<file path="config.mk">
export PLATFORM = ihp-sg13g2
export DESIGN_NAME = instr_aligner
export DESIGN_NICKNAME = d
export VERILOG_FILES = /design/src/rtl/p_hardisc.sv /design/src/rtl/instr_aligner.sv
export SDC_FILE = /design/constraint.sdc
export NUM_CORES = 1
export LEC_CHECK = 0
export ABC_CLOCK_PERIOD_IN_PS = 1390
export BUFFER_PORTS_ARGS = -buffer_cell sg13g2_buf_2
export CORE_UTILIZATION = 50
export DETAILED_ROUTE_END_ITERATION = 10
export GPL_ROUTABILITY_DRIVEN = 0
export GPL_TIMING_DRIVEN = 0
export PLACE_DENSITY = 0.78
export SLEW_MARGIN = 20
export SYNTH_ARGS = -nofsm -noshare
export SYNTH_HDL_FRONTEND = slang
export SYNTH_SLANG_ARGS = --single-unit
</file>
<file path="constraint.sdc">
create_clock -name s_clk_i -period 1.39 [get_ports s_clk_i]
set_input_delay 0.2085 -clock s_clk_i [delete_from_list [all_inputs] [get_ports s_clk_i]]
set_output_delay 0.2085 -clock s_clk_i [all_outputs]
set_load 0.02 [all_outputs]
</file>
<file path="src/rtl/p_hardisc.sv">
// Shared definitions for the hardisc front end: fetch error codes, the
// aligner state encoding and the compressed-instruction test.
package p_hardisc;

    localparam logic [2:0] FETCH_VALID = 3'b000;
    localparam logic [2:0] FETCH_BSERR = 3'b001;
    localparam logic [2:0] FETCH_PMAER = 3'b010;
    localparam logic [2:0] FETCH_INCER = 3'b011;

    typedef enum logic [1:0] {
        ALN_EMPTY,
        ALN_PART,
        ALN_FULLC
    } aln_state_t;

    // A halfword starts an RVC instruction unless its two low bits are both set.
    function automatic logic is_rvc(input logic [15:0] hw);
        return hw[1:0] != 2'b11;
    endfunction

endpackage

</file>
<file path="src/rtl/instr_aligner.sv">
// Turns fetched 32-bit words into whole RVI/RVC instructions for the decoder,
// buffering one halfword so instructions crossing a word boundary are rebuilt.
module instr_aligner
    import p_hardisc::*;
(
    input  logic        s_clk_i,
    input  logic        s_rst_i,
    input  logic        s_flush_i,
    input  logic [31:0] s_word_i,
    input  logic        s_wvalid_i,
    output logic        s_wready_o,
    input  logic        s_wupper_i,
    input  logic        s_wtarget_i,
    input  logic        s_wpred_i,
    input  logic [2:0]  s_werror_i,
    input  logic        s_stall_i,
    output logic [31:0] s_instr_o,
    output logic        s_ivalid_o,
    output logic        s_pred_o,
    output logic [2:0]  s_ferror_o,
    output logic        s_aerror_o
);

    aln_state_t  state, state_n;
    logic [15:0] hold_hw, hold_hw_n;
    logic [2:0]  hold_err, hold_err_n;
    logic        hold_pred, hold_pred_n;
    logic [31:0] instr_q, instr_n;
    logic        ivalid_q, ivalid_n;
    logic        pred_q, pred_n;
    logic [2:0]  ferror_q, ferror_n;
    logic        aerror_q, aerror_n;
    logic        accept;
    logic [15:0] lo, hi;

    assign lo         = s_word_i[15:0];
    assign hi         = s_word_i[31:16];
    assign s_wready_o = ~s_stall_i & (state != ALN_FULLC);
    assign accept     = s_wvalid_i & s_wready_o;

    assign s_instr_o  = instr_q;
    assign s_ivalid_o = ivalid_q;
    assign s_pred_o   = pred_q;
    assign s_ferror_o = ferror_q;
    assign s_aerror_o = aerror_q;

    always_comb begin
        state_n     = state;
        hold_hw_n   = hold_hw;
        hold_err_n  = hold_err;
        hold_pred_n = hold_pred;
        instr_n     = instr_q;
        pred_n      = pred_q;
        ferror_n    = ferror_q;
        ivalid_n    = 1'b0;
        aerror_n    = 1'b0;

        if (s_flush_i) begin
            state_n     = ALN_EMPTY;
            hold_hw_n   = 16'h0;
            hold_err_n  = FETCH_VALID;
            hold_pred_n = 1'b0;
            instr_n     = 32'h0;
            pred_n      = 1'b0;
            ferror_n    = FETCH_VALID;
        end else if (s_stall_i) begin
            ivalid_n = ivalid_q;
            aerror_n = aerror_q;
        end else begin
            case (state)
                ALN_FULLC: begin
                    instr_n  = {16'h0, hold_hw};
                    ferror_n = hold_err;
                    pred_n   = hold_pred;
                    ivalid_n = 1'b1;
                    state_n  = ALN_EMPTY;
                end
                ALN_PART: begin
                    if (accept && s_wtarget_i) begin
                        // A redirect broke the instruction; hand over the orphan half flagged.
                        instr_n  = {16'h0, hold_hw};
                        ferror_n = hold_err;
                        pred_n   = hold_pred;
                        ivalid_n = 1'b1;
                        aerror_n = 1'b1;
                        state_n  = ALN_EMPTY;
                    end else if (accept) begin
                        instr_n     = {lo, hold_hw};
                        ferror_n    = (hold_err != FETCH_VALID) ? hold_err : s_werror_i;
                        pred_n      = s_wpred_i;
                        ivalid_n    = 1'b1;
                        hold_hw_n   = hi;
                        hold_err_n  = s_werror_i;
                        hold_pred_n = s_wpred_i;
                        state_n     = is_rvc(hi) ? ALN_FULLC : ALN_PART;
                    end
                end
                default: begin
                    if (accept) begin
                        ferror_n = s_werror_i;
                        pred_n   = s_wpred_i;
                        // Faulty words are never split; the decoder only needs the error.
                        if (s_werror_i != FETCH_VALID) begin
                            instr_n  = s_word_i;
                            ivalid_n = 1'b1;
                        end else if (s_wupper_i) begin
                            if (is_rvc(hi)) begin
                                instr_n  = {16'h0, hi};
                                ivalid_n = 1'b1;
                            end else begin
                                hold_hw_n   = hi;
                                hold_err_n  = s_werror_i;
                                hold_pred_n = s_wpred_i;
                                state_n     = ALN_PART;
                            end
                        end else if (!is_rvc(lo)) begin
                            instr_n  = s_word_i;
                            ivalid_n = 1'b1;
                        end else begin
                            instr_n     = {16'h0, lo};
                            ivalid_n    = 1'b1;
                            hold_hw_n   = hi;
                            hold_err_n  = s_werror_i;
                            hold_pred_n = s_wpred_i;
                            state_n     = is_rvc(hi) ? ALN_FULLC : ALN_PART;
                        end
                    end
                end
            endcase
        end
    end

    always_ff @(posedge s_clk_i or posedge s_rst_i) begin
        if (s_rst_i) begin
            state     <= ALN_EMPTY;
            hold_hw   <= 16'h0;
            hold_err  <= FETCH_VALID;
            hold_pred <= 1'b0;
            instr_q   <= 32'h0;
            ivalid_q  <= 1'b0;
            pred_q    <= 1'b0;
            ferror_q  <= FETCH_VALID;
            aerror_q  <= 1'b0;
        end else begin
            state     <= state_n;
            hold_hw   <= hold_hw_n;
            hold_err  <= hold_err_n;
            hold_pred <= hold_pred_n;
            instr_q   <= instr_n;
            ivalid_q  <= ivalid_n;
            pred_q    <= pred_n;
            ferror_q  <= ferror_n;
            aerror_q  <= aerror_n;
        end
    end

endmodule

</file>
# ---- After elaboration in Yosys (flattened, before gate mapping)
# Cells that the tools add are included.
dict set report word_totals {
  register_bits 60
  out_inout_bits 39
  elab_cells 112
}
dict set report classes {
  n_eq_ne 14
  n_mux 75
  bitwise_logic 3
  n_reduce_logical 11
}
# op n
set ops {}
lappend ops {{2-to-1 mux 32 bit} 9}
lappend ops {{2-to-1 mux 16 bit} 9}
lappend ops {{case mux 32 bit (2 select lines)} 1}
lappend ops {{2-to-1 mux 3 bit} 14}
lappend ops {{case mux 16 bit (2 select lines)} 1}
lappend ops {{2-to-1 mux 1 bit} 25}
lappend ops {{2-to-1 mux 2 bit} 10}
lappend ops {{case mux 3 bit (2 select lines)} 2}
lappend ops {{!= test 2 bit (second input constant)} 5}
lappend ops {{nonzero test 4 bit} 2}
lappend ops {{AND reduction 7 bit} 1}
lappend ops {{!= test 6 x 2 -> 1 bit (second input constant)} 1}
lappend ops {{case mux 1 bit (2 select lines)} 3}
lappend ops {{AND reduction 6 bit} 1}
lappend ops {{nonzero test 3 bit} 2}
lappend ops {{!= test 5 x 3 -> 1 bit (second input constant)} 1}
lappend ops {{nonzero test 5 bit} 1}
lappend ops {{!= test 4 x 2 -> 1 bit (second input constant)} 1}
lappend ops {{!= test 4 x 3 -> 1 bit (second input constant)} 1}
lappend ops {{!= test 4 bit (second input constant)} 1}
lappend ops {{case mux 2 bit (2 select lines)} 1}
lappend ops {{AND reduction 4 bit} 1}
lappend ops {{!= test 3 x 2 -> 1 bit (second input constant)} 1}
lappend ops {{!= test 3 bit (second input constant)} 1}
lappend ops {{other kinds (7)} 8}

# ---- Logic depth before layout (Yosys ltp)
# Gate-level depths: netlist of run 1.
dict set report logic_depth {
  word_depth 9
  mapped_depth 8
  ltp_nobuf 5
}

# ---- Least setup slack after synthesis of run 1
# OpenSTA, ideal clock, no wires.
dict set report synth_timing {
  path_type {input to register}
  start {input port s_werror_i[1]}
  end {register instr_q[10], in the netlist s_instr_o[10]}
  t_arrival_ns 0.971
  required_time_ns 1.262
  path_slack_ns 0.291
  stages 7
  path_cell_list {or3_1 or4_1 a21oi_2 buf_8 buf_8 nand2_1 o21ai_1}
}
dict set report synth_between {
  elab_chain_cells 6
}
# item line
set synth_lines {}
lappend synth_lines {{from (decl)} instr_aligner.sv:15} ;# input logic [2:0] s_werror_i,
lappend synth_lines {{nonzero test 3 bit *} instr_aligner.sv:103} ;# if (s_werror_i != FETCH_VALID) begin
lappend synth_lines {{2-to-1 mux 32 bit} instr_aligner.sv:103}
lappend synth_lines {{2-to-1 mux 32 bit} instr_aligner.sv:99} ;# if (accept) begin
lappend synth_lines {{case mux 32 bit (2 select lines)} instr_aligner.sv:70} ;# case (state)
lappend synth_lines {{2-to-1 mux 32 bit} instr_aligner.sv:66} ;# end else if (s_stall_i) begin
lappend synth_lines {{2-to-1 mux 32 bit} instr_aligner.sv:58} ;# if (s_flush_i) begin
lappend synth_lines {{to (signal assigned)} instr_aligner.sv:149} ;# instr_q <= instr_n;
lappend synth_lines {{to (decl)} instr_aligner.sv:28} ;# logic [31:0] instr_q, instr_n;
# Every way passes the cells marked *; elsewhere a longest branch is shown, timed or not. The select of a mux whose other input is x is not followed.
# A chain may end at the register's enable or synchronous reset.

# ---- Worst setup path in the final report of run 1
dict set report layout_timing {
  start {register state[0]}
  end {register instr_q[20], in the netlist s_instr_o[20]}
}
dict set report layout_between {
  elab_chain_cells 8
}
# item line
set layout_lines {}
lappend layout_lines {{from (decl)} instr_aligner.sv:24} ;# aln_state_t state, state_n;
lappend layout_lines {{from (signal assigned)} instr_aligner.sv:145} ;# state <= state_n;
lappend layout_lines {{!= test 2 bit} instr_aligner.sv:38} ;# assign s_wready_o = ~s_stall_i & (state != ALN_FULLC);
lappend layout_lines {{AND 1 bit} instr_aligner.sv:38}
lappend layout_lines {{AND 1 bit} instr_aligner.sv:39} ;# assign accept = s_wvalid_i & s_wready_o;
lappend layout_lines {{logical AND 1 bit} instr_aligner.sv:79} ;# if (accept && s_wtarget_i) begin
lappend layout_lines {{2-to-1 mux 32 bit} instr_aligner.sv:79}
lappend layout_lines {{case mux 32 bit (2 select lines)} instr_aligner.sv:70}
lappend layout_lines {{2-to-1 mux 32 bit} instr_aligner.sv:66}
lappend layout_lines {{2-to-1 mux 32 bit} instr_aligner.sv:58}
# Several ways; a longest one is shown, not always the timed one. The select of a mux whose other input is x is not followed.

==> summary.md, run 1 <==
| Metric | Value |
|---|---|
| Status | `finished with violations` |
| Failing checks | `max-fanout violations` |
| MaxCap Viol Count | `0` |
| R2R depth | `9` |
| First-pass GRT wire length | `24.9 mm` |
| Flops & latches, synth | `60` |
| Period utilization | `a little over nine tenths` |
| CP Capture Type | `flop` |
| Final instance area | `8060 um2` |
| Worst-margin pin slew | `0.254 ns` |
| Placed Area | `roughly 7400 um2` |
| Die width | `148 um` |
| Vias per Instance | `roughly 6.7` |
| Post-Layout Cell Count | `561` |
| Max Buffers Root-to-Sink | `2` |
| DR WL Metal3 | `7.05 mm` |
| Distinct cell type count after synthesis | `27` |
| Initial antenna violation count | `0` |
| GRT Util Overall | `10.3%` |
| Synth warn | `1` |
| Final setup viols | `0` |
| Final hold vios | `0` |
| Fill count | `628` |
| Syn Inst Count | `404` |
| Max-slew violations | `0` |
| Die height | `around 150 um` |
| Max-slew headroom | `89.9%` |
| Reg area | `just under 3000 um2` |
| CP Launch Point | `state[0]` |
| CP endpoint | `s_instr_o[20]` |
| Max FO, Critical Path | `8` |
| Grt ovf | `0` |
| Largest net degree at the start of global routing | `17` |
| Min-delay worst type | `in -> reg` |
| H-tree depth | `4` |
| Syn_nets | `447` |
| Pre-antenna DRT Iters | `5` |
| Req. time, crit path | `1.59 ns` |
| Initial drt markers | `roughly 270` |
| CP Class | `reg -> reg` |
| Antenna-violating nets left | `0` |
| Layout area overhead | `26.8%` |
| Worst R2R End | `s_instr_o[20]` |
| Num CTS Buffers | `17` |
| Worst r2r src | `state[0]` |
| Post-synthesis cell area | `6350 um2` |
| Max incr delay on CP | `0.20 ns` |
| Min Hold Slack | `0.0943 ns` |
| Hold_buf cts | `0` |
| Final Routed Wirelength | `between 15 and 20 mm` |
| Leakage | `319 nW` |
| I/O Pins | `82` |
| Crit start category | `flop` |
| Final Critical Period | `roughly 1.4 ns` |
| Max-fanout violation count | `1` |
| Initial Utilization | `slightly above 50%` |
| Share of layout cells above drive strength 1 | `between 20 and 30%` |
| Maximum VDD drop | `roughly 0.0066 V` |
| Wire per inst | `between 20 and 30 um` |
| Final Skew | `0.00458 ns` |
| Core area | `12300 um2` |
| Multi-input gate area | `2970 um2` |
| Worst-skew pair later-pin latency | `0.33 ns` |
| TritonCTS Sinks | `60` |
| WL Metal4 | `1.26 mm` |
| Avg Cell Area, Syn | `15.7 um2` |
| R2R Setup Slk | `0.03 ns` |
| Worst Hold Path Cells | `3` |
| Row cnt | `29` |
| DR vias | `3754` |
| Register area share after synthesis | `46.3%` |
| I/O Buffers | `80` |
| Crit-path cells | `xor2_1, buf_2, or4_1, a21oi_2, buf_8, buf_8, buf_8, buf_2, o21ai_1` |
| Pwr Density | `544 nW/um2` |
| Ant. Diodes | `0` |
| Metal2 wire length | `around 8.0 mm` |
| Slowest CP cell | `dfrbpq_2` |
| Post-synth top flop | `dfrbpq_1` |
| Clk slew on worst S/H paths | `0.03 ns` |
| CTS tree | `built` |
| Fmax | `737 MHz` |
| Vias in the first global route | `approximately 3800` |
| Root buf cell | `buf_4` |
| DRC | `0` |
| CP dominant cell by count | `buf_8` |
| Placed insts | `~530` |
| # Taps | `0` |
| DIE AREA | `21800 um2` |
| WP data arrival | `1.56 ns` |
| Final net count | `602` |
| DP HPWL | `about 13 mm` |
## per-layer routing
layer / vias up / share of wire (%) / GRT usage [%]
Metal3: 200 / 43 / 15.9
Metal1: 1811 / - / -
Metal2: 1734 / 49 / 26.3
Metal5: - / 0.23 / 0
Metal4: 9 / 7.7 / 0.148
## cells in the mapped netlist, types with 7 or more instances
library cell | count | share of area (%)
a22oi_1 | 40 | 6.8
buf_2 | 7 | 1.0
o21ai_1 | 58 | 8.3
buf_8 | 7 | 2.6
nand2b_1 | 19 | 2.7
dfrbpq_1 | 60 | 46
nand3_1 | 42 | 6.0
nand2_1 | 39 | 4.5
nand4_1 | 17 | 2.9
nor2b_1 | 42 | 6.0
mux2_1 | 16 | 4.6
buf_1 | 19 | 2.2
## cell type report
| type | count | area share, % |
|---|---|---|
| Timing Repair Buffer | 136 | 15.5 |
| Clock buffer | 17 | 4.86 |
| Buffer | 37 | 5.49 |
| Sequential cell | 60 | 36.5 |
| Multi-Input combinational cell | 301 | 36.9 |
| Clock inverter | 4 | 0.270 |
| Inverter | 6 | 0.428 |
## repair_timing
| action | CTS | global route |
|---|---|---|
| setup buffers | 9 | 5 |
| resized for setup | 20 | 18 |
| pin swaps | 4 | 6 |
| setup endpoints to repair | 40 | 47 |
## logic make-up after synthesis
group,Yosys count,share of synthesized area (%)
AND/OR/NAND/NOR,177,25.1
AO/OA/AOI/OAI,107,16.7
flip-flops,60,46.3
XOR/XNOR,1,0.228
multiplexers,16,4.57
buffers and inverters,43,7.20
## worst max-delay path, delay by kind of cell, from the launching register on
kind	cells	cell delay, ns
AOI/OAI and AO/OA	2	0.24
xor gates and xnor gates	1	0.11
buffers and inverters	5	0.48
DFF	1	0.20
and+or+nand+nor	1	0.18
## per-stage QoR
stage,total power [mW],util [%],TNS [ns],worst slack (ns)
finish,4.38,65.5,0,0.0339
detailed placement,2.99,60.0,-10.59,-0.425
CTS,4.38,64.5,0,0.00211
floorplan,2.78,-,0,0.291
global placement,2.95,57.5,0,0.0750
global route,4.52,65.5,-0.0427,-0.0169
## worst min path at each step
stage,startpoint,end,slack (ns)
finish,s_word_i[11],s_instr_o[27],0.09
detailed placement,s_instr_o[4],s_instr_o[4],0.27
global route,s_word_i[6],s_instr_o[22],0.07
CTS,s_word_i[7],s_instr_o[23],0.08
global placement,s_instr_o[14],s_instr_o[14],0.27
floorplan,s_stall_i,s_pred_o,0.31
## placed cells by master, fill, tap and decap left out
cell type	count
or4_1	1
nand2_1	38
nor2b_2	1
and2_1	1
or3_1	2
nor2_2	2
a21oi_1	6
or2_1	1
o21ai_1	58
mux2_1	16
buf_4	11
inv_2	1
nor3_2	1
a221oi_1	1
nand2b_1	18
nand4_1	17
a22oi_1	40
buf_2	94
nor2b_1	41
nand2_2	2
nand3b_1	4
nor2_1	5
dfrbpq_1	58
a21oi_2	2
buf_1	57
nand2b_2	1
nand3_1	42
buf_8	28
inv_1	9
xor2_1	1
dfrbpq_2	2
## report_power, final
group          internal [mW]  total [mW]  switching [mW]
clock                  0.874        1.38           0.506
combinational          0.228       0.515           0.287
sequential              2.46        2.49          0.0306
total                   3.56        4.38           0.823
## state kept, by name (all words and copies together) (netlist names)
signal / cells
s_ivalid_o: 1
s_ferror_o: 3
hold_hw: 16
hold_err: 3
s_aerror_o: 1
s_instr_o: 32
hold_pred: 1
state: 2
s_pred_o: 1
Note: power is estimated with default switching activity, not from simulation.
==> inputs of run 2 (changes only) <==
- BUFFER_PORTS_ARGS: -buffer_cell sg13g2_buf_2 -> -buffer_cell sg13g2_buf_4
==> summary.md, run 2 (synthesis gave the netlist of run 1 again) <==
| Metric | Value |
|---|---|
| Status | `finished with violations` |
| Failing checks | `max-fanout violations` |
| Worst path top cell family by delay | `buffers and inverters` |
| Final Routed Wirelength | `around 17 mm` |
| Antenna-violating nets left | `0` |
| Metal2 wire length | `8.04 mm` |
| R2R Setup Slk | `~0.025 ns` |
| Maximum VDD drop | `0.00614 V` |
| Commonest non-fill, non-tap cell in the layout | `buf_4` |
| WL Metal4 | `approximately 1.4 mm` |
| First-pass GRT wire length | `25.8 mm` |
| Worst Hold Path Cells | `3` |
| Grt ovf | `0` |
| Final Skew | `about 0.0038 ns` |
| Max FO, Critical Path | `8` |
| Top routing layer in use | `Metal5` |
| Flop pwr share | `roughly 56%` |
| Worst-skew pair later-pin latency | `0.33 ns` |
| DR vias | `~3800` |
| Buf+Inv Stages, Crit Path | `5` |
| CP Launch Point | `state[0]` |
| Worst r2r src | `state[0]` |
| WHS Endpoint | `s_pred_o` |
| Die height | `about 150 um` |
| Final hold vios | `0` |
| Vias per Instance | `6.70` |
| Hold_sp | `s_stall_i` |
| Num CTS Buffers | `17` |
| Fill count | `slightly below 600` |
| Pwr Density | `522 nW/um2` |
| Comb pwr share | `about an eighth` |
| Share of layout cells above drive strength 1 | `24.7%` |
| Commonest non-fill, non-tap cells in the layout | `87 x buf_4, 69 x buf_1, 58 x o21ai_1, 58 x dfrbpq_1, 42 x nand3_1` |
| WP data arrival | `1.56 ns` |
| Core area | `12300 um2` |
| Final setup viols | `0` |
| I/O Pins | `82` |
| Layout area overhead | `34.3%` |
| Max-slew violations | `0` |
| Crit start category | `flop` |
| Initial Utilization | `between 50 and 60%` |
| Req. time, crit path | `1.59 ns` |
| Hold_buf cts | `0` |
| Ant. Diodes | `0` |
| Final Critical Period | `1.37 ns` |
| Pre-antenna DRT Iters | `5` |
| Row cnt | `29` |
| Cell Int Power | `~3.6 mW` |
| Wire per inst | `29.3 um` |
| Leakage | `slightly above 300 nW` |
| Clock share of power | `between 30% and 40%` |
| Placed insts | `approximately 530` |
| DR WL Metal3 | `7.26 mm` |
| Max-slew headroom | `89.6%` |
| DIE AREA | `21800 um2` |
| Power Total | `approximately 4.5 mW` |
| Initial drt markers | `434` |
| Slowest CP cell | `dfrbpq_2` |
| Vias in the first global route | `3756` |
| H-tree depth | `4` |
| NetSw | `between 0.8 and 0.9 mW` |
| DRC | `0` |
| Fmax | `between 700 and 800 MHz` |
| Clk slew on worst S/H paths | `0.03 ns` |
| Die width | `148 um` |
| Reg area | `2940 um2` |
| Period utilization | `between 90% and 100%` |
| CP Capture Type | `flop` |
| R2R depth | `10` |
| Root buf cell | `buf_4` |
| Final net count | `612` |
| CP dominant cell by count | `buf_8` |
| DP HPWL | `12.9 mm` |
| CTS tree | `built` |
| Worst R2R End | `s_instr_o[13]` |
| Max Buffers Root-to-Sink | `2` |
| Max-fanout violation count | `1` |
| Switching share of power | `about a fifth` |
| TritonCTS Sinks | `60` |
| Post-Layout Cell Count | `around 570` |
| I/O Buffers | `80` |
| Initial antenna violation count | `0` |
| MaxCap Viol Count | `0` |
| # Taps | `0` |
| GRT Util Overall | `10.6%` |
| CP Class | `reg -> reg` |
| Min-delay worst type | `in -> reg` |
| Crit-path cells | `xor2_1, buf_2, or4_1, a21oi_2, buf_8, buf_8, buf_8, buf_4, nand2_1, o21ai_1` |
| Worst-margin pin slew | `0.260 ns` |
| Multi-input gate area | `~3000 um2` |
| Max incr delay on CP | `0.20 ns` |
| Number of flip-flops in the largest register | `32` |
| Largest net degree at the start of global routing | `17` |
## run 2: cell types whose count changed in the layout (fill, tap and decap cells not counted)
cell,previous run,this run
buf_2,94,16
buf_4,11,87
buf_1,57,69
nand2_1,38,39
nand2_2,2,1
nor2_1,5,6
nor2_2,2,1
## run 2: worst max path at each step
| stage | endpoint | slack (ns) | depth (start not counted) |
|---|---|---|---|
| after floorplan | s_instr_o[10] | 0.29 | 7 |
| after global placement | s_instr_o[7] | 0.09 | 8 |
| after detailed placement | s_instr_o[19] | -0.40 | 10 |
| after CTS | s_instr_o[3] | 0.002 | 9 |
| after global routing | s_instr_o[13] | -0.05 | 10 |
| final | s_instr_o[13] | 0.02 | 10 |
## run 2: routing by layer
metal,up-vias,GRT usage (%)
Metal5,-,0
Metal4,2,0.571
Metal3,261,15.8
Metal2,1729,27.3
Metal1,1833,-
## run 2: final cells by class
type / instances / area share (%)
Inverter: 6 / 0.404
Clock buffer: 17 / 4.59
Clock inverter: 4 / 0.255
Sequential cell: 60 / 34.5
Multi-Input combinational cell: 301 / 34.8
Buffer: 37 / 5.19
Timing Repair Buffer: 146 / 20.3
## run 2: power groups by stage
stage          clock, mW  combinational (mW)  sequential, mW
3_3_place_gp           0               0.499            2.51
2_1_floorplan          0               0.235            2.54
4_1_cts             1.41               0.553            2.49
5_1_grt             1.49               0.616            2.50
3_5_place_dp           0               0.537            2.51
6_report            1.40               0.570            2.49
## run 2: worst reg2reg max path, stage delays in order (launching register included)
cell and delay, ns:
dfrbpq_2 0.20, xor2_1 0.11, buf_2 0.09, or4_1 0.19, a21oi_2 0.14, buf_8 0.11, buf_8 0.08, buf_8 0.07
buf_4 0.10, nand2_1 0.07, o21ai_1 0.05
## run 2: per-stage QoR
step	worst slack [ns]	setup TNS, ns	hold WS, ns	area (um2)	util [%]
after CTS	0.00172	0	0.0784	8420	68.4
final	0.0248	0	0.0861	8530	69.3
after detailed placement	-0.400	-11.18	0.280	7830	63.6
after global placement	0.0934	0	0.276	7520	61.1
after floorplan	0.291	0	0.308	6360	-
after global routing	-0.0450	-0.232	0.0735	8530	69.3
## run 2: repair_timing
action,in CTS,in global routing
resized for setup,17,14
setup buffers,16,10
setup endpoints to repair,39,34
hold endpoints to repair,0,0
pin swaps,3,7
==> inputs of run 3 (changes only) <==
- ABC_CLOCK_PERIOD_IN_PS: 1390 -> 1100
- clock period: 1.39 -> 1.1 ns (I/O delays scaled with it)
==> summary.md, run 3 (synthesis gave the netlist of run 1 again) <==
| Metric | Value |
|---|---|
| Status | `finished with violations` |
| Failing checks | `max-fanout violations, negative setup slack` |
| TritonCTS Sinks | `60` |
| Period utilization | `115%` |
| Final Critical Period | `1.26 ns` |
| Largest net degree at the start of global routing | `17` |
| CP Capture Type | `flop` |
| H-tree depth | `4` |
| Worst-margin pin slew | `0.256 ns` |
| GRT Util Overall | `between 10% and 20%` |
| Worst R2R End | `s_instr_o[4]` |
| Fmax | `793 MHz` |
| DP HPWL | `12.9 mm` |
| DRC | `0` |
| Share of layout cells above drive strength 1 | `about a third` |
| Num CTS Buffers | `17` |
| Die height | `148 um` |
| Initial drt markers | `448` |
| Placement Setup Slack | `-0.646 ns` |
| WP data arrival | `1.46 ns` |
| Layout area overhead | `47.3%` |
| Number of flip-flops in the largest register | `32` |
| Initial Utilization | `approximately half` |
| Max FO, Critical Path | `8` |
| R2R Setup Slk | `-0.16 ns` |
| Clk slew on worst S/H paths | `~0.030 ns` |
| I/O Buffers | `80` |
| R2R depth | `9` |
| CTS tree | `built` |
| Initial antenna violation count | `0` |
| CP Class | `reg -> reg` |
| Final hold vios | `0` |
| Worst r2r src | `state[0]` |
| Final net count | `621` |
| Min-delay worst type | `in -> reg` |
| Ant. Diodes | `0` |
| Vias in the first global route | `around 3800` |
| WHS Endpoint | `s_pred_o` |
| Hold_buf cts | `0` |
| Grt ovf | `0` |
| Final instance area | `roughly 9400 um2` |
| DIE AREA | `~22000 um2` |
| Vias per Instance | `6.94` |
| Commonest non-fill, non-tap cells in the layout | `93 x buf_4, 58 x o21ai_1, 58 x dfrbpq_1, 49 x buf_1, 42 x nand3_1` |
| Leakage | `284 nW` |
| Worst-skew pair later-pin latency | `0.33 ns` |
| MaxCap Viol Count | `0` |
| Core area | `roughly 12000 um2` |
| Pwr Density | `617 nW/um2` |
| Die width | `around 150 um` |
| Wire per inst | `between 30 and 40 um` |
| Final Routed Wirelength | `18.2 mm` |
| Worst Hold Path Cells | `3` |
| RSZ-0062 raised after global routing | `yes` |
| Pre-antenna DRT Iters | `5` |
| Crit start category | `flop` |
| Req. time, crit path | `around 1.3 ns` |
| Max-slew headroom | `89.8%` |
| Fill count | `492` |
| Max Buffers Root-to-Sink | `2` |
| I/O Pins | `82` |
| Final setup viols | `56` |
| Post-route setup slack | `-0.161 ns` |
| Max-slew violations | `0` |
| Root buf cell | `buf_4` |
| Max-fanout violation count | `1` |
| Maximum VDD drop | `0.0142 V` |
| Placed Area | `7830 um2` |
| Hold_sp | `s_stall_i` |
| # Taps | `0` |
| Antenna-violating nets left | `0` |
| DR vias | `4028` |
| Row cnt | `29` |
| Commonest non-fill, non-tap cell in the layout | `buf_4` |
| First-pass GRT wire length | `27.0 mm` |
| Final Skew | `around 0.003 ns` |
-- run 3: critical path, cell delays in order, from the launching register on --
cell and delay (ns):
dfrbpq_2 0.20, nand2b_2 0.14, a21oi_2 0.11, buf_8 0.10, buf_16 0.06, nand3_1 0.14, buf_4 0.14, buf_8 0.08
buf_16 0.07, o21ai_1 0.07
-- run 3: power by group --
part	switching, mW	internal, mW
clock	0.664	1.10
combinational	0.396	0.457
sequential	0.0493	3.10
total	1.11	4.67
-- run 3: worst max path at each step --
stage	start	end	slack [ns]	depth (start not counted)
floorplan	state[0]	hold_hw[10]	0.009	6
global placement	s_werror_i[1]	s_instr_o[7]	-0.15	8
detailed placement	s_werror_i[1]	s_instr_o[19]	-0.65	10
CTS	state[0]	s_instr_o[11]	-0.18	10
global route	state[0]	s_instr_o[4]	-0.22	9
finish	state[0]	s_instr_o[4]	-0.16	9
-- run 3: per-layer routing --
metal   GRT usage [%]  routed length, um  vias up
Metal5              0                 25        -
Metal4          0.529               1960        9
Metal3           16.1               7570      313
Metal2           29.3               8650     1859
Metal1              -                  -     1847
-- run 3: repair_timing --
| action | CTS | global route |
|---|---|---|
| gates resized for setup | 78 | 53 |
| setup buffers | 30 | 14 |
| pin swaps | 13 | 34 |
| endpoints found under the setup margin | 55 | 59 |
-- run 3: through the flow --
stage | setup TNS (ns) | std cells | power [mW] | hold WS, ns | utilization, %
after floorplan | 0 | 404 | 3.51 | 0.264 | -
after global placement | -9.27 | 484 | 3.80 | 0.276 | 61.1
after detailed placement | -28.39 | 527 | 3.85 | 0.280 | 63.6
after CTS | -5.65 | 572 | 5.71 | 0.0186 | 72.2
after global routing | -9.17 | 580 | 5.95 | 0.00966 | 76.0
final | -5.64 | 580 | 5.77 | 0.0238 | 76.0
-- run 3: cell type report --
class	count	area [um2]	area share (%)
clock inverter	4	21.8	0.233
timing repair buffer	158	2360	25.3
clock buffer	17	392	4.19
buffer	34	544	5.82
inverter	6	34.5	0.368
multi-input combinational	301	3060	32.7
sequential	60	2940	31.4
